==> src/rtl/timer_counter_pkg.sv <==
// ---------------------------------------------------------------------------
// timer_counter_pkg
//
// Shared definitions for the memory-mapped countdown timer:
//   - word offsets of the three bus-visible registers (addr = bus addr[3:2])
//   - FSM state encoding
//   - CTRL bit positions (EN, MODE, IM, PS)
//   - MODE field constants
// ---------------------------------------------------------------------------
package timer_counter_pkg;

  // Register word offsets; offset 3 is unmapped and reads as zero.
  localparam logic [1:0] TC_CTRL   = 2'd0;
  localparam logic [1:0] TC_PRESET = 2'd1;
  localparam logic [1:0] TC_COUNT  = 2'd2;

  // CTRL bit positions. MODE occupies [2:1], PS occupies [7:4].
  localparam int TC_CTRL_EN      = 0;
  localparam int TC_CTRL_MODE_LO = 1;
  localparam int TC_CTRL_IM      = 3;
  localparam int TC_CTRL_PS_LO   = 4;

  // MODE field values. Encodings 10 and 11 behave as one-shot.
  localparam logic [1:0] TC_MODE0 = 2'b00;
  localparam logic [1:0] TC_MODE1 = 2'b01;

  typedef enum logic [1:0] {
    TC_IDLE = 2'd0,
    TC_LOAD = 2'd1,
    TC_CNT  = 2'd2,
    TC_INT  = 2'd3
  } tc_state_t;

endpackage

==> src/rtl/tc_prescaler.sv <==
// ---------------------------------------------------------------------------
// tc_prescaler
//
// Free-running tick generator for the timer's optional prescaler. A tick is
// produced when the internal counter equals (1 << ps) - 1, after which the
// counter wraps to zero, so ps = 0 ticks every cycle.
//
// The whole module only exists when TC_PRESCALE_EN is defined, since it is
// instantiated nowhere else in the default build.
//
// Ports:
//   clk    in   clock
//   reset  in   synchronous, active-high reset
//   clear  in   restart the divider (asserted while the timer is in LOAD)
//   ps     in   4-bit prescale exponent
//   tick   out  one-cycle enable for the countdown
// ---------------------------------------------------------------------------
`ifdef TC_PRESCALE_EN
module tc_prescaler #(
  parameter int PRESCALE_W = 16
) (
  input  logic       clk,
  input  logic       reset,
  input  logic       clear,
  input  logic [3:0] ps,
  output logic       tick
);

  logic [PRESCALE_W-1:0] cnt;
  logic [PRESCALE_W-1:0] target;

  always_comb begin
    target = (PRESCALE_W'(1) << ps) - PRESCALE_W'(1);
  end

  assign tick = (cnt == target);

  always_ff @(posedge clk) begin
    if (reset || clear) begin
      cnt <= '0;
    end else if (tick) begin
      cnt <= '0;
    end else begin
      cnt <= cnt + PRESCALE_W'(1);
    end
  end

endmodule
`endif

==> src/rtl/timer_counter.sv <==
// ---------------------------------------------------------------------------
// timer_counter
//
// Memory-mapped countdown timer on the CPU bridge bus. Its irq output feeds
// one bit of the coprocessor-0 HWInt vector.
//
// Registers (word offsets on addr):
//   0 CTRL   [0] EN, [2:1] MODE, [3] IM, [7:4] PS (prescaler builds only)
//   1 PRESET reload value, used at the next LOAD
//   2 COUNT  current count, read-only
//   3 unmapped, reads 0, writes ignored
//
// Mode 0 (one-shot): irq_flag is sticky until the next CTRL write and EN is
// cleared when the count expires. Mode 1 (auto-reload): irq_flag is a
// one-cycle pulse and the count restarts via LOAD.
//
// Optional feature macro: TC_PRESCALE_EN. When defined, CTRL.PS is stored
// and the countdown advances only on tc_prescaler ticks.
//
// Ports:
//   clk    in   clock
//   reset  in   synchronous, active-high reset
//   addr   in   [1:0]  word offset (bus address bits [3:2])
//   we     in   write enable, sampled at posedge clk
//   wd     in   [31:0] write data
//   rd     out  [31:0] combinational read data for addr
//   irq    out  interrupt request = irq_flag & CTRL.IM
// ---------------------------------------------------------------------------
module timer_counter
  import timer_counter_pkg::*;
#(
  parameter logic [31:0] INIT_PRESET = 32'h0,
  parameter int          PRESCALE_W  = 16
) (
  input  logic        clk,
  input  logic        reset,
  input  logic [1:0]  addr,
  input  logic        we,
  input  logic [31:0] wd,
  output logic [31:0] rd,
  output logic        irq
);

  // The largest prescale target, (1 << 15) - 1, needs 15 bits.
  if (PRESCALE_W < 15) begin : g_prescale_w_check
    $error("PRESCALE_W must be at least 15");
  end

  tc_state_t   state;
  logic [3:0]  ctrl_lo;
  logic [31:0] preset;
  logic [31:0] count;
  logic        irq_flag;
  logic        tick;
  logic [3:0]  ps_view;
  logic        ctrl_write;

  assign ctrl_write = we && (addr == TC_CTRL);

`ifdef TC_PRESCALE_EN
  logic [3:0] ps_q;
  logic       load_state;

  assign load_state = (state == TC_LOAD);
  assign ps_view    = ps_q;

  tc_prescaler #(
    .PRESCALE_W(PRESCALE_W)
  ) u_prescaler (
    .clk  (clk),
    .reset(reset),
    .clear(load_state),
    .ps   (ps_q),
    .tick (tick)
  );

  always_ff @(posedge clk) begin
    if (reset) begin
      ps_q <= 4'h0;
    end else if (ctrl_write) begin
      ps_q <= wd[TC_CTRL_PS_LO +: 4];
    end
  end
`else
  assign ps_view = 4'h0;
  assign tick    = 1'b1;
`endif

  // FSM plus register file. CPU writes are applied after the FSM updates so
  // that a CTRL write overrides INT's EN clear and also cancels an irq_flag
  // being set on the same edge.
  always_ff @(posedge clk) begin
    if (reset) begin
      state    <= TC_IDLE;
      ctrl_lo  <= 4'h0;
      preset   <= INIT_PRESET;
      count    <= 32'h0;
      irq_flag <= 1'b0;
    end else begin
      case (state)
        TC_IDLE: begin
          if (ctrl_lo[TC_CTRL_EN]) begin
            state <= TC_LOAD;
          end
        end
        TC_LOAD: begin
          count <= preset;
          state <= TC_CNT;
        end
        TC_CNT: begin
          if (!ctrl_lo[TC_CTRL_EN]) begin
            state <= TC_IDLE;
          end else if (tick) begin
            if (count > 32'd1) begin
              count <= count - 32'd1;
            end else begin
              count    <= 32'h0;
              irq_flag <= 1'b1;
              state    <= TC_INT;
            end
          end
        end
        TC_INT: begin
          // MODE is sampled here, so a mid-count MODE change takes effect now.
          if (ctrl_lo[TC_CTRL_MODE_LO +: 2] == TC_MODE1) begin
            irq_flag <= 1'b0;
          end else begin
            ctrl_lo[TC_CTRL_EN] <= 1'b0;
          end
          state <= TC_IDLE;
        end
        default: state <= TC_IDLE;
      endcase

      if (ctrl_write) begin
        ctrl_lo  <= wd[3:0];
        irq_flag <= 1'b0;
      end
      if (we && (addr == TC_PRESET)) begin
        preset <= wd;
      end
    end
  end

  always_comb begin
    rd = 32'h0;
    case (addr)
      TC_CTRL:   rd = {24'h0, ps_view, ctrl_lo};
      TC_PRESET: rd = preset;
      TC_COUNT:  rd = count;
      default:   rd = 32'h0;
    endcase
  end

  assign irq = irq_flag & ctrl_lo[TC_CTRL_IM];

endmodule

==> config.mk <==
export PLATFORM = ihp-sg13g2
export DESIGN_NAME = timer_counter
export DESIGN_NICKNAME = d
export VERILOG_FILES = /design/src/rtl/timer_counter_pkg.sv /design/src/rtl/tc_prescaler.sv /design/src/rtl/timer_counter.sv
export SDC_FILE = /design/constraint.sdc
export NUM_CORES = 1
export LEC_CHECK = 0
export BUFFER_PORTS_ARGS = -buffer_cell sg13g2_buf_2
export CAP_MARGIN = 20
export CORE_UTILIZATION = 40
export DETAILED_ROUTE_END_ITERATION = 16
export RECOVER_POWER = 25
export SYNTH_ARGS = -nofsm -noshare
export SYNTH_HDL_FRONTEND = slang
export SYNTH_HIERARCHICAL = 1
export SYNTH_SLANG_ARGS = --single-unit
==> constraint.sdc <==
create_clock -name clk -period 3.2 [get_ports clk]
set_input_delay 0.16 -clock clk [delete_from_list [all_inputs] [get_ports clk]]
set_output_delay 0.16 -clock clk [all_outputs]
set_load 0.1 [all_outputs]
==> results of run 1 <==
-- cells in the final DEF, fill, tap and decap left out --
| master | Yosys | layout |
|---|---|---|
| or2_1 | 6 | 6 |
| a21o_1 | 3 | 3 |
| nor2_1 | 10 | 10 |
| or2_2 | 1 | 1 |
| mux2_1 | 11 | 11 |
| o21ai_1 | 52 | 52 |
| a221oi_1 | 10 | 10 |
| nand3_1 | 13 | 13 |
| or3_1 | 1 | 1 |
| nor3_1 | 22 | 22 |
| buf_2 | 5 | 63 |
| nor4_2 | 3 | 3 |
| xnor2_1 | 2 | 2 |
| nand4_1 | 8 | 8 |
| nand2b_1 | 13 | 13 |
| buf_1 | 48 | 57 |
| buf_8 | 3 | 1 |
| and2_1 | 11 | 11 |
| inv_1 | 39 | 48 |
| or4_2 | 2 | 2 |
| buf_16 | 1 | 16 |
| mux2_2 | 1 | 1 |
| and3_1 | 7 | 7 |
| or4_1 | 4 | 4 |
| nand3b_1 | 6 | 6 |
| and4_1 | 1 | 1 |
| dfrbpq_1 | 71 | 71 |
| nor2b_1 | 11 | 11 |
| a22oi_1 | 37 | 37 |
| tiehi | 1 | 71 |
| a21oi_1 | 68 | 68 |
| nand2_1 | 103 | 103 |
| nor4_1 | 13 | 13 |
-- flip-flops by register name, summed over array words and instances, names as in the netlist --
signal    flops
count        32
ctrl_lo       4
irq_flag      1
preset       32
state         2
-- per-layer routing --
metal / share of wire, % / vias up / track usage (%)
Metal1: - / 2335 / -
Metal3: 44 / 109 / 12.7
Metal4: 2.9 / 0 / 0
Metal5: 0 / - / 0
Metal2: 53 / 2021 / 20.5
-- power groups by stage --
stage	Clock [mW]	Combinational [mW]	Sequential (mW)
finish	1.07	0.179	1.24
global route	1.12	0.198	1.24
CTS	1.08	0.178	1.24
detailed placement	0	0.178	1.25
global placement	0	0.175	1.25
floorplan	0	0.138	1.24
-- cells by family after synthesis --
family / after synthesis / synth area share (%)
and+or+nand+nor: 235 / 25.1
AOI/OAI and AO/OA: 170 / 20.0
buffers and inverters: 105 / 10.2
DFF: 71 / 41.6
muxes: 12 / 2.63
xor gates and xnor gates: 2 / 0.347
other: 1 / 0.0868
-- how the worst max path moves through the flow --
stage and endpoint:
2_1_floorplan count[19], 3_3_place_gp count[7], 3_5_place_dp count[7], 4_1_cts count[7], 5_1_grt count[7], 6_report count[27]
-- worst reg2reg max path: stages, from the launching register on --
cell	delay, ps
dfrbpq_1	240
or4_1	320
nor4_1	330
buf_1	240
nand4_1	160
a221oi_1	210
nor3_1	90
-- cell type report --
type	count	area share (%)
Multi-Input combinational cell	419	40.2
Sequential cell	71	34.7
Timing Repair Buffer	120	9.84
Clock buffer	17	7.49
Tie cell	71	5.15
Inverter	39	2.12
Clock inverter	9	0.489
-- Yosys cell counts (all sizes together) --
master / count / area, sq um
a21o: 3 / 38.1
a21oi: 68 / 617
a221oi: 10 / 145
a22oi: 37 / 401
and2: 11 / 99.8
and3: 7 / 88.9
and4: 1 / 14.5
buf: 66 / 640
dfrbpq: 71 / 3480
inv: 39 / 212
mux2: 12 / 220
nand2: 103 / 748
nand2b: 13 / 118
nand3: 13 / 118
nand3b: 6 / 76.2
nand4: 8 / 87.1
nor2: 10 / 72.6
nor2b: 11 / 99.8
nor3: 22 / 200
nor4: 16 / 207
o21ai: 52 / 472
or2: 7 / 65.3
or3: 1 / 12.7
or4: 6 / 90.7
tiehi: 1 / 7.26
xnor2: 2 / 29.0
-- per-stage QoR --
stage	hold WS (ps)	utilization [%]	power, mW	area (sq um)
6_report	32.9	49.7	2.48	10000
5_1_grt	7.84	49.7	2.56	10000
4_1_cts	4.29	49.8	2.50	10000
3_5_place_dp	297	45.8	1.43	9220
3_3_place_gp	291	45.8	1.42	9220
2_1_floorplan	264	-	1.38	8870
==> results.md, run 1 <==
* Yosys reg bits at 71
* Gr ovfl total at 0
* FF-to-FF End: count[27]
* Worst setup EP type: register
* Via count at between 4000 and 5000
* Initial Utilization at 41.5%
* Hold Buf Count CTS at 0
* Buf/Inv on CP at 1
* Gate Count Post-Synth at 596
* Slew HR at between 80% and 90%
* DRC at 0
* Data required time of the critical path at between 3000 and 4000 ps
* CP top delay family: simple AND/OR/NAND/NOR gates
* Hold path endpoint: preset[25]
* Switching Fraction at between 10% and 20%
* Period utilisation layout at 53.5%
* Clock Skew at 9.32 ps
* Detail Route Antenna Nets at 0
* Metal2 wire length at 9880 microns
* Worst hold path depth at 3
* # IOs at 70
* Layout filler cell count at 1230
* Critical Path AT at 1880 ps
* Metal3 WL at 8140 microns
* Min-Delay Path Class: in -> reg
* Critical-path top delay cell: nor4_1
* R2r setup slk at about 1500 ps
* RSZ-0062 raised after global routing: false
* Avg WL per Cell at 24.9 microns
* Slowest stage delay, CP at 330 ps
* Crit-path cells: or4_1, nor4_1, buf_1, nand4_1, a221oi_1, nor3_1
* Total GRT Usage at 8.09%
* Tap Cells at 0
* Layout area overhead at 19.8%
* Sw power at ~0.44 mW
* Clock sink count at 71
* Crit path max fanout at 8
* Leak at between 600 and 700 nW
* Placed Cells at 720
* # Max-Cap Violations at 0
* Reg2reg path depth at 6
* Peak VDD IR at between 3000 and 4000 uV
* Die Span X at 180 microns
* Final Hold Vio Count at 0
* Post-DR vias/cell at 5.99
* Fin nets at 776
* Syn. warnings at 3
* Reg area at 0.00348 sq mm
* CTS Buffer Depth at 2
* Max-fanout violation count at 1
* Initial antenna violation count at 0
* Total CTS buffers at 17
* Worst-margin pin slew at 430 ps
* P_int at 2.04 mW
* Critical Path Source Type: register
* Unique cell type count in the Yosys netlist at 34
* Status: finished with violations
* Antenna Cells at 0
* Seq/Total Area, Yosys at 41.6%
* Skew-Pair Late Insertion Delay at 300 ps
* Clk pwr share at 42.9%
* Fmax at 584 MHz
* Share of layout cells above drive strength 1 at a little under an eighth
* Root Buffer: buf_8
* Core box area at 0.0201 sq mm
* Levels on crit path at 6
* Tmin final at between 1500 and 2000 ps
* Post-Syn Area at 0.00836 sq mm
* H-tree levels at 4
* Routability cong. at between 0.5 and 0.6
* Die area at approximately 0.032 sq mm
* First-pass iteration count of the detailed router at 4
* Critical path origin: count[11]
* Seq pwr share at between 40% and 50%
* Critical path class: reg -> reg
* DRT Wirelength at 18600 microns
* I/O Buffers at approximately 70
* Detailed Route Iter0 Violations at between 200 and 300
* Fin Setup TNS at 0 ps
* First-pass GRT wire length at 29900 microns
* Die H at 180 microns
* Setup repair bufs after CTS at 0
* Power Density at 248 mW/mm^2
* CTS clk-pin slew, worst paths at roughly 30 ps
* CTS tree: done
* DP HPWL at 14700 microns
* Violated checks: max-fanout violations
* Final non-filler cell total at roughly 750
* FF-to-FF Start: count[11]
* Setup Viol. Count Final at 0
* Worst slack, placed at 1500 ps
* Post-CTS resize count at 0
* Setup WS post-layout at 1490 ps
* Combinational power share at around 7.2%
* Metal4 WL at 537 microns
* Vias in the first global route at 4542
* Area occupied by multi-input gates at 0.00402 sq mm
* Final Max Tran Viols at 0
* Min-delay src: wd[25]
* Largest net degree at the start of global routing at 17
* Site Rows at 37
* Syn Area/Cell at 14.0 sq um
Power figures use the tool's default switching activity.
==> run 2: changes to the inputs <==
ABC_AREA = 1   (was not set)
clock period = 1.6 ns   (was 3.2 ns; I/O delays follow)
==> run 2 against run 1 <==
Effect of this change: the run still ends with max-fanout violations unresolved; final area shrank 1.6%; critical path depth grew 6; cell count grew 6.4%; critical endpoint is now count[1]; power grew 78%; non-clock buffer count grew 36; utilization grew 3.0 points; via count shrank 4.6%; first-iteration DRC count shrank 3.8%; global-route usage shrank 0.18 points.
==> results.md, run 2 <==
* Period utilisation layout at 90.0% (was 53.5%)
* Seq/Total Area, Yosys at 45.9% (was 41.6%)
* Gr ovfl total at 0 (unchanged)
* Total GRT Usage at 7.91% (was 8.09%)
* Die Span X at 173 microns (was 180 microns)
* Critical path class: reg -> reg (unchanged)
* Syn. warnings at 3 (unchanged)
* Max-fanout violation count at 1 (unchanged)
* Syn Area/Cell at 13.2 sq um (was 14.0 sq um)
* Total CTS buffers at 17 (unchanged)
* Seq pwr share at 57.3% (was 49.9%)
* Skew-Pair Late Insertion Delay at 340 ps (was 300 ps)
* First-pass GRT wire length at 26700 microns (was 29900 microns)
* Via count at 4260 (was 4465)
* Reg2reg path depth at 12 (was 6)
* Worst-margin pin slew at 415 ps (was 430 ps)
* Critical Path Source Type: register (unchanged)
* Switching Fraction at 21.3% (was 17.9%)
* DRC at 0 (unchanged)
* Main combinational cell family by area after synthesis: compound AO/OA/AOI/OAI gates (was simple AND/OR/NAND/NOR gates)
* Initial Utilization at 40.5% (was 41.5%)
* Violated checks: max-fanout violations (unchanged)
* Detail Route Antenna Nets at 0 (unchanged)
* Top FF cell, synth: dfrbpq_1 (unchanged)
* Top cell type's share of synthesized area at 45.9% (was 41.6%)
* Yosys reg bits at 71 (unchanged)
* Setup Viol. Count Final at 0 (unchanged)
* Avg WL per Cell at 21.2 microns (was 24.9 microns)
* # IOs at 70 (unchanged)
* Die H at 173 microns (was 180 microns)
* Root Buffer: buf_4 (was buf_8)
* Status: finished with violations (unchanged)
* Die area at 0.0298 sq mm (was 0.0322 sq mm)
* Tap Cells at 0 (unchanged)
* XOR/XNOR Fraction of Synth Area at 1.73% (was 0.347%)
* Clock sink count at 71 (unchanged)
* Layout area overhead at 30.1% (was 19.8%)
* Vias in the first global route at 4335 (was 4542)
* CTS clk-pin slew, worst paths at 30 ps (about the same)
* Detailed Route Iter0 Violations at 255 (was 265)
* Layout filler cell count at 1149 (was 1230)
* Largest regs: count (32), preset (32), ctrl_lo (4) (unchanged)
* Initial antenna violation count at 0 (unchanged)
* Unique cell type count in the Yosys netlist at 22 (was 34)
* Critical Path AT at 1660 ps (was 1880 ps)
* Tmin final at 1440 ps (was 1710 ps)
* Synth top cells by count: o21ai_1 (110), a21oi_1 (105), nand2_1 (93) (was nand2_1 (103), dfrbpq_1 (71), a21oi_1 (68))
* I/O Buffers at 69 (unchanged)
* Post-synthesis mux area share at 0% (was 2.63%)
* H-tree levels at 4 (unchanged)
* Power Density at 450 mW/mm^2 (was 248 mW/mm^2)
* Worst setup EP type: register (unchanged)
* Combinational power share at 13.8% (was 7.2%)
* Leak at 589 nW (was 676 nW)
* Fin util at 52.7% (was 49.7%)
* P_int at 3.49 mW (was 2.04 mW)
* Post-DR vias/cell at 5.37 (was 5.99)
* First-pass iteration count of the detailed router at 4 (unchanged)
* Worst hold path depth at 3 (unchanged)
* DRT Wirelength at 16800 microns (was 18600 microns)
* Final Hold Vio Count at 0 (unchanged)
* Synth top area cells: dfrbpq_1 (46%), o21ai_1 (13%), a21oi_1 (13%), nand2_1 (8.9%), inv_1 (5.7%) (was dfrbpq_1 (42%), nand2_1 (8.9%), a21oi_1 (7.4%), o21ai_1 (5.6%), a22oi_1 (4.8%))
* Share of layout cells above drive strength 1 at 13.4% (was 11.7%)
* Crit path max fanout at 8 (unchanged)
* RSZ-0062 raised after global routing: false (unchanged)
* Commonest non-fill, non-tap cells in the layout: o21ai_1 (110), a21oi_1 (105), nand2_1 (93), inv_1 (88), buf_2 (74) (was nand2_1 (103), dfrbpq_1 (71), tiehi (71), a21oi_1 (68), buf_2 (63))
* Fin nets at 824 (was 776)
* Post-Syn Area at 0.00757 sq mm (was 0.00836 sq mm)
* Sw power at 0.946 mW (was 0.445 mW)
* Final Max Tran Viols at 0 (unchanged)
* Fin Setup TNS at 0 ps (unchanged)
* Setup repair bufs after CTS at 0 (unchanged)
* R2r setup slk at 160 ps (was 1490 ps)
* Final Power at 4.43 mW (was 2.48 mW)
* Compound-gate portion of the synthesized area at 26.0% (was 20.0%)
* Data required time of the critical path at 1820 ps (was 3370 ps)
* Core box area at 0.0187 sq mm (was 0.0201 sq mm)
* Largest net degree at the start of global routing at 17 (unchanged)
* Site Rows at 36 (was 37)
* Clock Skew at 4.71 ps (was 9.32 ps)
* Routability cong. at 0.502 (was 0.518)
* Slew HR at 83.4% (was 82.8%)
* # Max-Cap Violations at 0 (unchanged)
* Synth area leader: dfrbpq_1 (unchanged)
* Fmax at 694 MHz (was 584 MHz)
* CTS tree: done (unchanged)
* Leading cell type in the layout, fill and taps excluded: o21ai_1 (was nand2_1)
* Simple-gate share of the synthesized area at 17.0% (was 25.1%)
* CTS Buffer Depth at 2 (unchanged)
* Antenna Cells at 0 (unchanged)
* Gate Count Post-Synth at 575 (was 596)
* Most numerous cell in the Yosys netlist: o21ai_1 (was nand2_1)
* Peak VDD IR at 6460 uV (was 3940 uV)
* Min-Delay Path Class: in -> reg (unchanged)
* DP HPWL at 13100 microns (was 14700 microns)
* Clk pwr share at 28.9% (was 42.9%)
run 2: power groups by stage:
stage	combinational [mW]	clock (mW)	sequential, mW
finish	0.612	1.28	2.54
global route	0.679	1.38	2.55
CTS	0.606	1.31	2.54
detailed placement	0.555	0	2.57
global placement	0.547	0	2.56
floorplan	0.418	0	2.55
run 2: worst paths after layout:
| kind | startpoint | to |
|---|---|---|
| max | count[22] | count[1] |
| min | we | ctrl_lo[2] |
| max reg2reg | count[22] | count[1] |
| min reg2reg | irq_flag | irq_flag |
run 2: cells by family after synthesis:
family | Yosys count
flops | 71
simple gates | 165
xor+xnor | 9
other cells | 1
compound gates | 216
buf+inv | 113
run 2: critical path: stages, from the launching register on:
cell and delay [ps]:
dfrbpq_1 200, inv_1 60, nand2_1 70, nor2_1 110, nand2_1 90, nor2_1 120, nand2_1 90, nor2_2 90
nor2_2 90, buf_2 140, buf_2 140, o21ai_1 50, a21oi_1 70
run 2: final cells by class:
cell class                 count  area [sq um]  share of cell area, %
clock buffer                  17           392                   3.98
clock inverter                 9          49.0                  0.498
sequential                    71          3480                   35.3
tie                           71           515                   5.23
multi-input combinational    390          3390                   34.4
inverter                      80           437                   4.44
timing repair buffer         156          1590                   16.1
run 2: stage by stage:
step           instance area, sq um  worst slack [ps]  cells  hold WS [ps]
6_report                       9850               160    794          23.9
5_1_grt                        9850              1.46    794          3.09
4_1_cts                        9850              99.4    794          4.70
3_5_place_dp                   8870               107    735           248
3_3_place_gp                   8870               119    735           244
2_1_floorplan                  8080               182    645           139
run 2: timing repair:
item,4_1_cts,5_1_grt
hold endpoints to repair,39,0
gates resized for setup,0,1
hold buffers,33,0
endpoints found under the setup margin,0,11
run 2: layer usage:
| layer | vias to the layer above | routed length, microns | GRT usage (%) |
|---|---|---|---|
| Metal1 | 2305 | - | - |
| Metal5 | - | 0 | 0 |
| Metal2 | 1868 | 9000 | 20.5 |
| Metal3 | 87 | 7100 | 11.9 |
| Metal4 | 0 | 740 | 0.215 |
